### config.mk
export PLATFORM = asap7
export DESIGN_NAME = rf_wb_scheduler_flat
export DESIGN_NICKNAME = d
export VERILOG_FILES = /design/src/rtl/rf_wb_if.sv /design/src/rtl/rf_wb_scheduler.sv /design/src/flat_wrapper.sv
export SDC_FILE = /design/constraint.sdc
export NUM_CORES = 1
export LEC_CHECK = 0
export BUFFER_PORTS_ARGS = -buffer_cell BUFx4_ASAP7_75t_R
export CAP_MARGIN = 30
export CORE_UTILIZATION = 60
export CORNER = BC
export CTS_CLUSTER_DIAMETER = 50
export CTS_CLUSTER_SIZE = 24
export DETAILED_ROUTE_END_ITERATION = 8
export PLACE_DENSITY = 0.93
export SETUP_SLACK_MARGIN = 5.0
export SYNTH_ARGS = -nofsm -noshare
export SYNTH_HDL_FRONTEND = slang
export SYNTH_SLANG_ARGS = --single-unit
### constraint.sdc
# times in ps, capacitances in fF
create_clock -name clk -period 370 [get_ports clk]
set_input_delay 74 -clock clk [delete_from_list [all_inputs] [get_ports clk]]
set_output_delay 74 -clock clk [all_outputs]
set_load 0.5 [all_outputs]
### src/rtl/rf_wb_if.sv
// Bundles the writeback scheduler's pipeline-facing signals: ALU/JAL writes,
// the load issue/return path, hazard query and the register-file write port.
interface rf_wb_if #(
  parameter int N = 32
);
  logic         alu_valid;
  logic [4:0]   alu_rd;
  logic         jal_valid;
  logic [4:0]   jal_rd;
  logic         ext_issue;
  logic [4:0]   ext_issue_rd;
  logic         ext_valid;
  logic         ext_ready;
  logic [4:0]   ext_rd;
  logic [N-1:0] ext_data;
  logic [4:0]   rs1;
  logic [4:0]   rs2;
  logic         stall;
  logic [2:0]   write_sel;
  logic [4:0]   wr_rd;
  logic [N-1:0] ext_wdata;
  logic         proto_err;

  modport master (
    output alu_valid, alu_rd, jal_valid, jal_rd, ext_issue, ext_issue_rd,
           ext_valid, ext_rd, ext_data, rs1, rs2,
    input  ext_ready, stall, write_sel, wr_rd, ext_wdata, proto_err
  );

  modport slave (
    input  alu_valid, alu_rd, jal_valid, jal_rd, ext_issue, ext_issue_rd,
           ext_valid, ext_rd, ext_data, rs1, rs2,
    output ext_ready, stall, write_sel, wr_rd, ext_wdata, proto_err
  );
endinterface

### src/rtl/rf_wb_scheduler.sv
// Shares the register-file write port between ALU, JAL and buffered load data,
// and tracks outstanding loads in a per-register pending scoreboard.
module rf_wb_scheduler #(
  parameter int N          = 32,
  parameter int FIFO_DEPTH = 2
) (
  input logic   clk,
  input logic   n_reset,
  rf_wb_if.slave bus
);
  localparam int PW = $clog2(FIFO_DEPTH);

  logic [N-1:0] data_mem [FIFO_DEPTH];
  logic [4:0]   rd_mem   [FIFO_DEPTH];

  logic [PW:0]  wr_ptr_reg, wr_ptr_next;
  logic [PW:0]  rd_ptr_reg, rd_ptr_next;
  logic [31:0]  pending_reg, pending_next;
  logic         proto_err_reg, proto_err_next;

  logic         empty, full, ready, push, pop;
  logic         alu_wr, jal_wr;
  logic [4:0]   head_rd;

  always_comb begin
    empty   = (wr_ptr_reg == rd_ptr_reg);
    full    = (wr_ptr_reg[PW] != rd_ptr_reg[PW]) &&
              (wr_ptr_reg[PW-1:0] == rd_ptr_reg[PW-1:0]);
    head_rd = rd_mem[rd_ptr_reg[PW-1:0]];

    // A write to x0 leaves the port free for the FIFO; a JAL behind an ALU write is dropped.
    alu_wr  = bus.alu_valid && (bus.alu_rd != 5'd0);
    jal_wr  = !bus.alu_valid && bus.jal_valid && (bus.jal_rd != 5'd0);
    pop     = n_reset && !empty && !alu_wr && !jal_wr;
    ready   = n_reset && !full;
    push    = bus.ext_valid && ready;

    wr_ptr_next = wr_ptr_reg + {{PW{1'b0}}, push};
    rd_ptr_next = rd_ptr_reg + {{PW{1'b0}}, pop};

    proto_err_next = proto_err_reg
                   | (bus.alu_valid && bus.jal_valid)
                   | (bus.ext_valid && !ready)
                   | (alu_wr && pending_reg[bus.alu_rd])
                   | (jal_wr && pending_reg[bus.jal_rd]);

    bus.write_sel = 3'b000;
    bus.wr_rd     = 5'd0;
    if (n_reset) begin
      if (alu_wr) begin
        bus.write_sel = 3'b001;
        bus.wr_rd     = bus.alu_rd;
      end else if (jal_wr) begin
        bus.write_sel = 3'b010;
        bus.wr_rd     = bus.jal_rd;
      end else if (pop && (head_rd != 5'd0)) begin
        bus.write_sel = 3'b100;
        bus.wr_rd     = head_rd;
      end
    end

    bus.ext_ready = ready;
    bus.ext_wdata = data_mem[rd_ptr_reg[PW-1:0]];
    bus.proto_err = proto_err_reg;
    bus.stall     = n_reset &&
                    (((bus.rs1 != 5'd0) && pending_reg[bus.rs1]) ||
                     ((bus.rs2 != 5'd0) && pending_reg[bus.rs2]));
  end

  // Set beats clear: a re-issued load to the same register is still outstanding.
  assign pending_next[0] = 1'b0;
  for (genvar gi = 1; gi < 32; gi++) begin : g_pending
    assign pending_next[gi] = (bus.ext_issue && (bus.ext_issue_rd == 5'(gi))) ||
                              (pending_reg[gi] && !(pop && (head_rd == 5'(gi))));
  end

  always_ff @(posedge clk) begin
    if (!n_reset) begin
      wr_ptr_reg    <= '0;
      rd_ptr_reg    <= '0;
      pending_reg   <= '0;
      proto_err_reg <= 1'b0;
    end else begin
      wr_ptr_reg    <= wr_ptr_next;
      rd_ptr_reg    <= rd_ptr_next;
      pending_reg   <= pending_next;
      proto_err_reg <= proto_err_next;
    end
  end

  always_ff @(posedge clk) begin
    if (push) begin
      data_mem[wr_ptr_reg[PW-1:0]] <= bus.ext_data;
      rd_mem[wr_ptr_reg[PW-1:0]]   <= bus.ext_rd;
    end
  end
endmodule

### src/flat_wrapper.sv
// flat-port wrapper written by rule: the top's interface ports become plain ports
module rf_wb_scheduler_flat 
#(
  parameter int N          = 32,
  parameter int FIFO_DEPTH = 2
)
  (clk, n_reset, bus_alu_valid, bus_alu_rd, bus_jal_valid, bus_jal_rd, bus_ext_issue, bus_ext_issue_rd, bus_ext_valid, bus_ext_rd, bus_ext_data, bus_rs1, bus_rs2, bus_ext_ready, bus_stall, bus_write_sel, bus_wr_rd, bus_ext_wdata, bus_proto_err);
  rf_wb_if #(.N(N)) bus_i ();
  input logic clk;
  input logic n_reset;
  input wire logic [$bits(bus_i.alu_valid)-1:0] bus_alu_valid;
  input wire logic [$bits(bus_i.alu_rd)-1:0] bus_alu_rd;
  input wire logic [$bits(bus_i.jal_valid)-1:0] bus_jal_valid;
  input wire logic [$bits(bus_i.jal_rd)-1:0] bus_jal_rd;
  input wire logic [$bits(bus_i.ext_issue)-1:0] bus_ext_issue;
  input wire logic [$bits(bus_i.ext_issue_rd)-1:0] bus_ext_issue_rd;
  input wire logic [$bits(bus_i.ext_valid)-1:0] bus_ext_valid;
  input wire logic [$bits(bus_i.ext_rd)-1:0] bus_ext_rd;
  input wire logic [$bits(bus_i.ext_data)-1:0] bus_ext_data;
  input wire logic [$bits(bus_i.rs1)-1:0] bus_rs1;
  input wire logic [$bits(bus_i.rs2)-1:0] bus_rs2;
  output wire logic [$bits(bus_i.ext_ready)-1:0] bus_ext_ready;
  output wire logic [$bits(bus_i.stall)-1:0] bus_stall;
  output wire logic [$bits(bus_i.write_sel)-1:0] bus_write_sel;
  output wire logic [$bits(bus_i.wr_rd)-1:0] bus_wr_rd;
  output wire logic [$bits(bus_i.ext_wdata)-1:0] bus_ext_wdata;
  output wire logic [$bits(bus_i.proto_err)-1:0] bus_proto_err;
  assign bus_i.alu_valid = bus_alu_valid;
  assign bus_i.alu_rd = bus_alu_rd;
  assign bus_i.jal_valid = bus_jal_valid;
  assign bus_i.jal_rd = bus_jal_rd;
  assign bus_i.ext_issue = bus_ext_issue;
  assign bus_i.ext_issue_rd = bus_ext_issue_rd;
  assign bus_i.ext_valid = bus_ext_valid;
  assign bus_i.ext_rd = bus_ext_rd;
  assign bus_i.ext_data = bus_ext_data;
  assign bus_i.rs1 = bus_rs1;
  assign bus_i.rs2 = bus_rs2;
  assign bus_ext_ready = bus_i.ext_ready;
  assign bus_stall = bus_i.stall;
  assign bus_write_sel = bus_i.write_sel;
  assign bus_wr_rd = bus_i.wr_rd;
  assign bus_ext_wdata = bus_i.ext_wdata;
  assign bus_proto_err = bus_i.proto_err;
  rf_wb_scheduler #(.N(N), .FIFO_DEPTH(FIFO_DEPTH)) u_core (.clk(clk), .n_reset(n_reset), .bus(bus_i));
endmodule
==> results of run 1 <==
==> routing by layer <==
layer,track usage (%),share of wire [%],vias up
M4,3.16,12,80
M7,0,0,-
M5,4.36,4.7,0
M1,-,-,2895
M3,21.7,47,488
M2,25.9,37,3731
M6,0,0,0
==> cell usage after synthesis, types with 10 or more instances <==
library cell / number
OR3x1: 15
AND4x1: 12
BUFx2: 44
AND3x1: 26
AO21x1: 93
INVx1: 56
OR4x1: 10
AOI21x1: 53
OA21x2: 69
NAND2x1: 60
NOR2x1: 85
DFFHQNx1: 111
AND2x2: 81
OA211x2: 46
==> worst paths after layout <==
check / start / end / slack, ps / cells after the start
worst max register to register: u_core.rd_ptr_reg[0] / u_core.data_mem[0][9] / 143 / 6
worst max-delay path: register / bus_write_sel[2] / 26 / 7
worst min register to register: u_core.data_mem[0][0] / u_core.data_mem[0][0] / 48 / 2
worst min-delay path: bus_ext_data[10] / u_core.data_mem[1][10] / 39 / 2
==> power breakdown <==
group          switching, mW  internal [mW]
logic                  0.177          0.252
registers             0.0755          0.595
clock network          0.158          0.119
==> cell type report <==
type | instances | area share [%]
Clock buffer | 13 | 1.53
Clock inverter | 3 | 0.712
Inverter | 56 | 2.26
Multi-Input combinational cell | 578 | 51.8
Sequential cell | 111 | 29.8
Tap cell | 92 | 2.47
Timing Repair Buffer | 121 | 11.4
==> cells by family (layout without fill, tap and decap cells) <==
family	count (synthesis)	count (layout)	share of synthesized area [%]
and+or+nand+nor	294	294	27.5
AOI/OAI and AO/OA	279	279	30.6
DFF	111	111	34.0
buffers and inverters	111	193	7.07
xor gates and xnor gates	5	5	0.841
==> stage by stage <==
step                worst slack, ps  std cells
global route                   14.9        974
floorplan                      72.1        800
global placement               49.0        958
finish                         25.8        974
CTS                            25.6        974
detailed placement             46.9        958
==> critical path, stage by stage (launching register included) <==
cell and delay, ps:
DFFHQNx1 62, INVx1 38, AND2x2 25, AO21x1 21, NAND2x1 16, OR3x1 23, AND2x2 15, BUFx4 18
==> impl_metrics.env, run 1 <==
export IMPL_slew_headroom_pct=66.9
export IMPL_drt_pass1_iter_count=4
export IMPL_port_buffers=110
export IMPL_grt_max_degree=46
export IMPL_status="finished, final reports clean"
export IMPL_p_leak_nw=70.4
export IMPL_root_buffer="BUFx4"
export IMPL_cts_sinks=111
export IMPL_period_minus_slack_ps=344
export IMPL_clkTransAtPathRegs_ps=25
export IMPL_overflow=0
export IMPL_fill_cells=775
export IMPL_wire_per_inst_um=1.98
export IMPL_num_vias=7194
export IMPL_startpoint_type="register"
export IMPL_synthFlopType="DFFHQNx1"
export IMPL_max_freq_mhz=2910
export IMPL_utilization_pct=69.8
export IMPL_diodes=0
export IMPL_rsz0062_at_grt="false"
export IMPL_wl_m4_um=224
export IMPL_post_dp_cell_area_um2=106
export IMPL_critical_path_arrival_ps=270
export IMPL_dpl_hpwl_mm=1.48
export IMPL_syn_inst=800
export IMPL_synth_largest_area_cell="DFFHQNx1"
export IMPL_syn_area_per_cell_um2=0.119
export IMPL_ff_latch_area_um2=32.4
export IMPL_cts_buffers=9
export IMPL_initial_utilization_pct=61.2
export IMPL_synth_seq_area_share_pct=34.0
export IMPL_wl_mm=1.93
export IMPL_hold_viol_final=0
export IMPL_ir_drop_mv=4.43
export IMPL_core_um2=156
export IMPL_tightestPinTransition_ps=106
export IMPL_cp_max_fo=10
export IMPL_drtIter0Drc=225
export IMPL_dieWidth_um=14.6
export IMPL_period_share_pct=93.0
export IMPL_clockBufferDepth=2
export IMPL_nets=945
export IMPL_yosysTopAreaCellShare_pct=34.0
export IMPL_drive_gt1_share_pct=38.9
export IMPL_synth_area_um2=95.3
export IMPL_final_common_cell="BUFx4"
export IMPL_num_io_pins=111
export IMPL_multi_input_area_um2=56.2
export IMPL_cts_resized=0
export IMPL_setup_viol=0
export IMPL_clock_latency_ps=50
export IMPL_die_h_um=14.6
export IMPL_skew_ps=3.11
export IMPL_place_congestion=0.600
export IMPL_ys_types=28
export IMPL_worst_hold_slack_ps=39.3
export IMPL_largest_reg_flops=64
export IMPL_ys_ff_latch=111
export IMPL_ant_nets=0
export IMPL_drc=0
export IMPL_mostFrequentLayoutCells="BUFx4 (119), DFFHQNx1 (111), AO21x1 (93)"
export IMPL_wl_m3_um=905
export IMPL_m2_length_um=710
export IMPL_powerDensity_mw_per_mm2=12700
export IMPL_cts_tree="built"
export IMPL_cap_violations=0
export IMPL_synth_warnings=1
export IMPL_finalInstanceArea_um2=109
export IMPL_track_usage_pct=11.3
export IMPL_synth_area_top_cells="DFFHQNx1 (34%), AO21x1 (8.5%), NOR2x1 (7.8%)"
export IMPL_htree_levels=3
export IMPL_setup_tns_final_ps=0
export IMPL_cp_data_required_time_ps=296
export IMPL_grt_pass1_wl_mm=3.10
export IMPL_syn_to_final_growth_pct=13.9
export IMPL_syn_num_nets=868
export IMPL_path_class="register to output port"
export IMPL_fp_dieArea_um2=213
export IMPL_holdBufCountCts=0
export IMPL_critPathCaptureType="output port"
export IMPL_power_mw=1.38
export IMPL_grt_pass1_vias=6558
export IMPL_rows=46
export IMPL_drv_slew=0
export IMPL_cts_setup_buffers=0
export IMPL_async_flop_share_pct=0
export IMPL_vias_per_cell=7.39
export IMPL_hold_class="input pin to register"
Note: power is estimated with default switching activity, not from simulation.
==> inputs of run 2 (changes only) <==
--- a/config.mk
+++ b/config.mk
@@ -9,2 +9,3 @@
 export CAP_MARGIN = 30
+export CORE_ASPECT_RATIO = 0.75
 export CORE_UTILIZATION = 60
==> constraint.sdc (replaced) <==
# times in ps, capacitances in fF
create_clock -name clk -period 370 [get_ports clk]
set_input_delay 0 -clock clk [delete_from_list [all_inputs] [get_ports clk]]
set_output_delay 0 -clock clk [all_outputs]
set_load 0.5 [all_outputs]
==> run 2 against run 1 <==
Effect of this change:
- worst hold slack worse by 38 ps
- die area is 0.25% higher
- critical endpoint unchanged
- worst setup slack better by 40 ps
- power is 5.1% higher
==> impl_metrics.env, run 2 (same netlist as run 1, synthesis figures left out) <==
export IMPL_dpl_hpwl_mm=1.50
export IMPL_fp_dieArea_um2=214
export IMPL_pwr_share_seq_pct=46.8
export IMPL_drv_slew=0
export IMPL_place_congestion=0.626
export IMPL_p_leak_nw=77.0
export IMPL_utilization_pct=76.6
export IMPL_clock_latency_ps=52
export IMPL_vias_per_cell=7.33
export IMPL_wl_m3_mm=1.18
export IMPL_cts_tree="built"
export IMPL_drtIter0Drc=248
export IMPL_drc=0
export IMPL_drive_gt1_share_pct=48.6
export IMPL_core_um2=157
export IMPL_status="finished, final reports clean"
export IMPL_startpoint_type="register"
export IMPL_powerDensity_mw_per_mm2=12000
export IMPL_worstPathCellList="INVx1 -> AND2x2 -> AO21x1 -> NAND2x1 -> OR3x1 -> AND2x2 -> BUFx4"
export IMPL_cp_max_fo=22
export IMPL_critical_path_arrival_ps=304
export IMPL_rows=40
export IMPL_switching_share_pct=31.9
export IMPL_m2_length_um=860
export IMPL_cts_setup_buffers=0
export IMPL_overflow=0
export IMPL_mostFrequentLayoutCells="BUFx2 (172), BUFx4 (119), DFFHQNx1 (111)"
export IMPL_cap_violations=0
export IMPL_grt_pass1_vias=7862
export IMPL_tightestPinTransition_ps=115
export IMPL_dieWidth_um=16.6
export IMPL_switchingPower_mw=0.460
export IMPL_period_share_pct=82.3
export IMPL_hold_class="input pin to register"
export IMPL_largest_reg_flops=64
export IMPL_setup_tns_final_ps=0
export IMPL_num_io_pins=111
export IMPL_crit_top_cell="AND2x2"
export IMPL_hold_start="bus_ext_data[6]"
export IMPL_htree_levels=3
export IMPL_nets=1111
export IMPL_clockBufferDepth=2
export IMPL_grt_pass1_wl_mm=3.84
export IMPL_rr_startpoint="u_core.rd_ptr_reg[0]"
export IMPL_period_minus_slack_ps=304
export IMPL_fill_cells=670
export IMPL_holdBufCountCts=168
export IMPL_cts_resized=0
export IMPL_slew_headroom_pct=64.2
export IMPL_port_buffers=110
export IMPL_wire_per_inst_um=2.13
export IMPL_root_buffer="BUFx4"
export IMPL_wl_mm=2.40
export IMPL_p_int_mw=0.985
export IMPL_track_usage_pct=13.7
export IMPL_ff_latch_area_um2=32.4
export IMPL_initial_utilization_pct=60.7
export IMPL_multi_input_area_um2=56.2
export IMPL_ir_drop_mv=5.04
export IMPL_setup_viol=0
export IMPL_share_comb_of_total_power_pct=35.6
export IMPL_syn_to_final_growth_pct=26.2
export IMPL_diodes=0
export IMPL_max_freq_mhz=3280
export IMPL_rsz0062_at_grt="false"
export IMPL_cts_buffers=9
export IMPL_critPathSlowestCell="DFFHQNx1"
export IMPL_hold_viol_final=0
export IMPL_grt_max_degree=48
export IMPL_critPathCaptureType="output port"
export IMPL_die_h_um=12.9
export IMPL_slowest_delay_ps=86
export IMPL_clkTransAtPathRegs_ps=26
export IMPL_cts_sinks=111
export IMPL_path_class="register to output port"
export IMPL_ant_nets=0
export IMPL_cp_data_required_time_ps=370
export IMPL_final_common_cell="BUFx2"
export IMPL_num_vias=8266
export IMPL_wl_m4_um=279
export IMPL_drt_pass1_iter_count=4
export IMPL_skew_ps=5.07
export IMPL_clkPwrFrac_pct=17.6
## run 2: metal layers
layer  vias up  GRT usage [%]  part of all wire, %
M4          94           3.92                   12
M6           0              0                 0.12
M3         642           28.3                   49
M7           -              0                    0
M5           4           3.85                  3.3
M2        4299           30.8                   36
M1        3227              -                    -
## run 2: path summary, 6_finish.rpt
path / end / cells past startpoint / slack, ps
max reg2reg: u_core.data_mem[0][9] / 7 / 99
min: u_core.data_mem[0][6] / 5 / 2
min reg2reg: u_core.data_mem[0][0] / 2 / 50
max: bus_write_sel[2] / 7 / 66
## run 2: layout make-up
| type | instances | area share [%] |
|---|---|---|
| repair buffers | 287 | 20.2 |
| inverters | 56 | 2.04 |
| clock inverters | 6 | 1.25 |
| multi-input cells | 578 | 46.8 |
| clock buffers | 10 | 0.861 |
| well taps | 80 | 1.94 |
| flip-flops and latches | 111 | 26.9 |
## run 2: critical path, delay by kind of cell, from the launching register on
family	cells	cell delay (ps)
flops	1	86
simple gates	4	78
buf+inv	2	63
compound gates	1	25
## run 2: power by group through the flow
stage / combinational, mW / clock [mW] / sequential [mW]
after floorplan: 0.319 / 0 / 0.681
after global placement: 0.420 / 0 / 0.687
after detailed placement: 0.425 / 0 / 0.689
after CTS: 0.500 / 0.252 / 0.672
after global routing: 0.534 / 0.268 / 0.680
final: 0.515 / 0.255 / 0.676
## run 2: stage by stage
step | hold WS [ps] | area [um2] | setup WS (ps) | power (mW) | instances
after floorplan | 3.58 | 95.3 | 162 | 1.00 | 800
after global placement | 21.7 | 105 | 125 | 1.11 | 940
after detailed placement | 21.8 | 105 | 120 | 1.11 | 940
after CTS | 0.313 | 120 | 70.5 | 1.42 | 1124
after global routing | 0.0661 | 120 | 55.0 | 1.48 | 1128
final | 1.62 | 120 | 65.6 | 1.45 | 1128
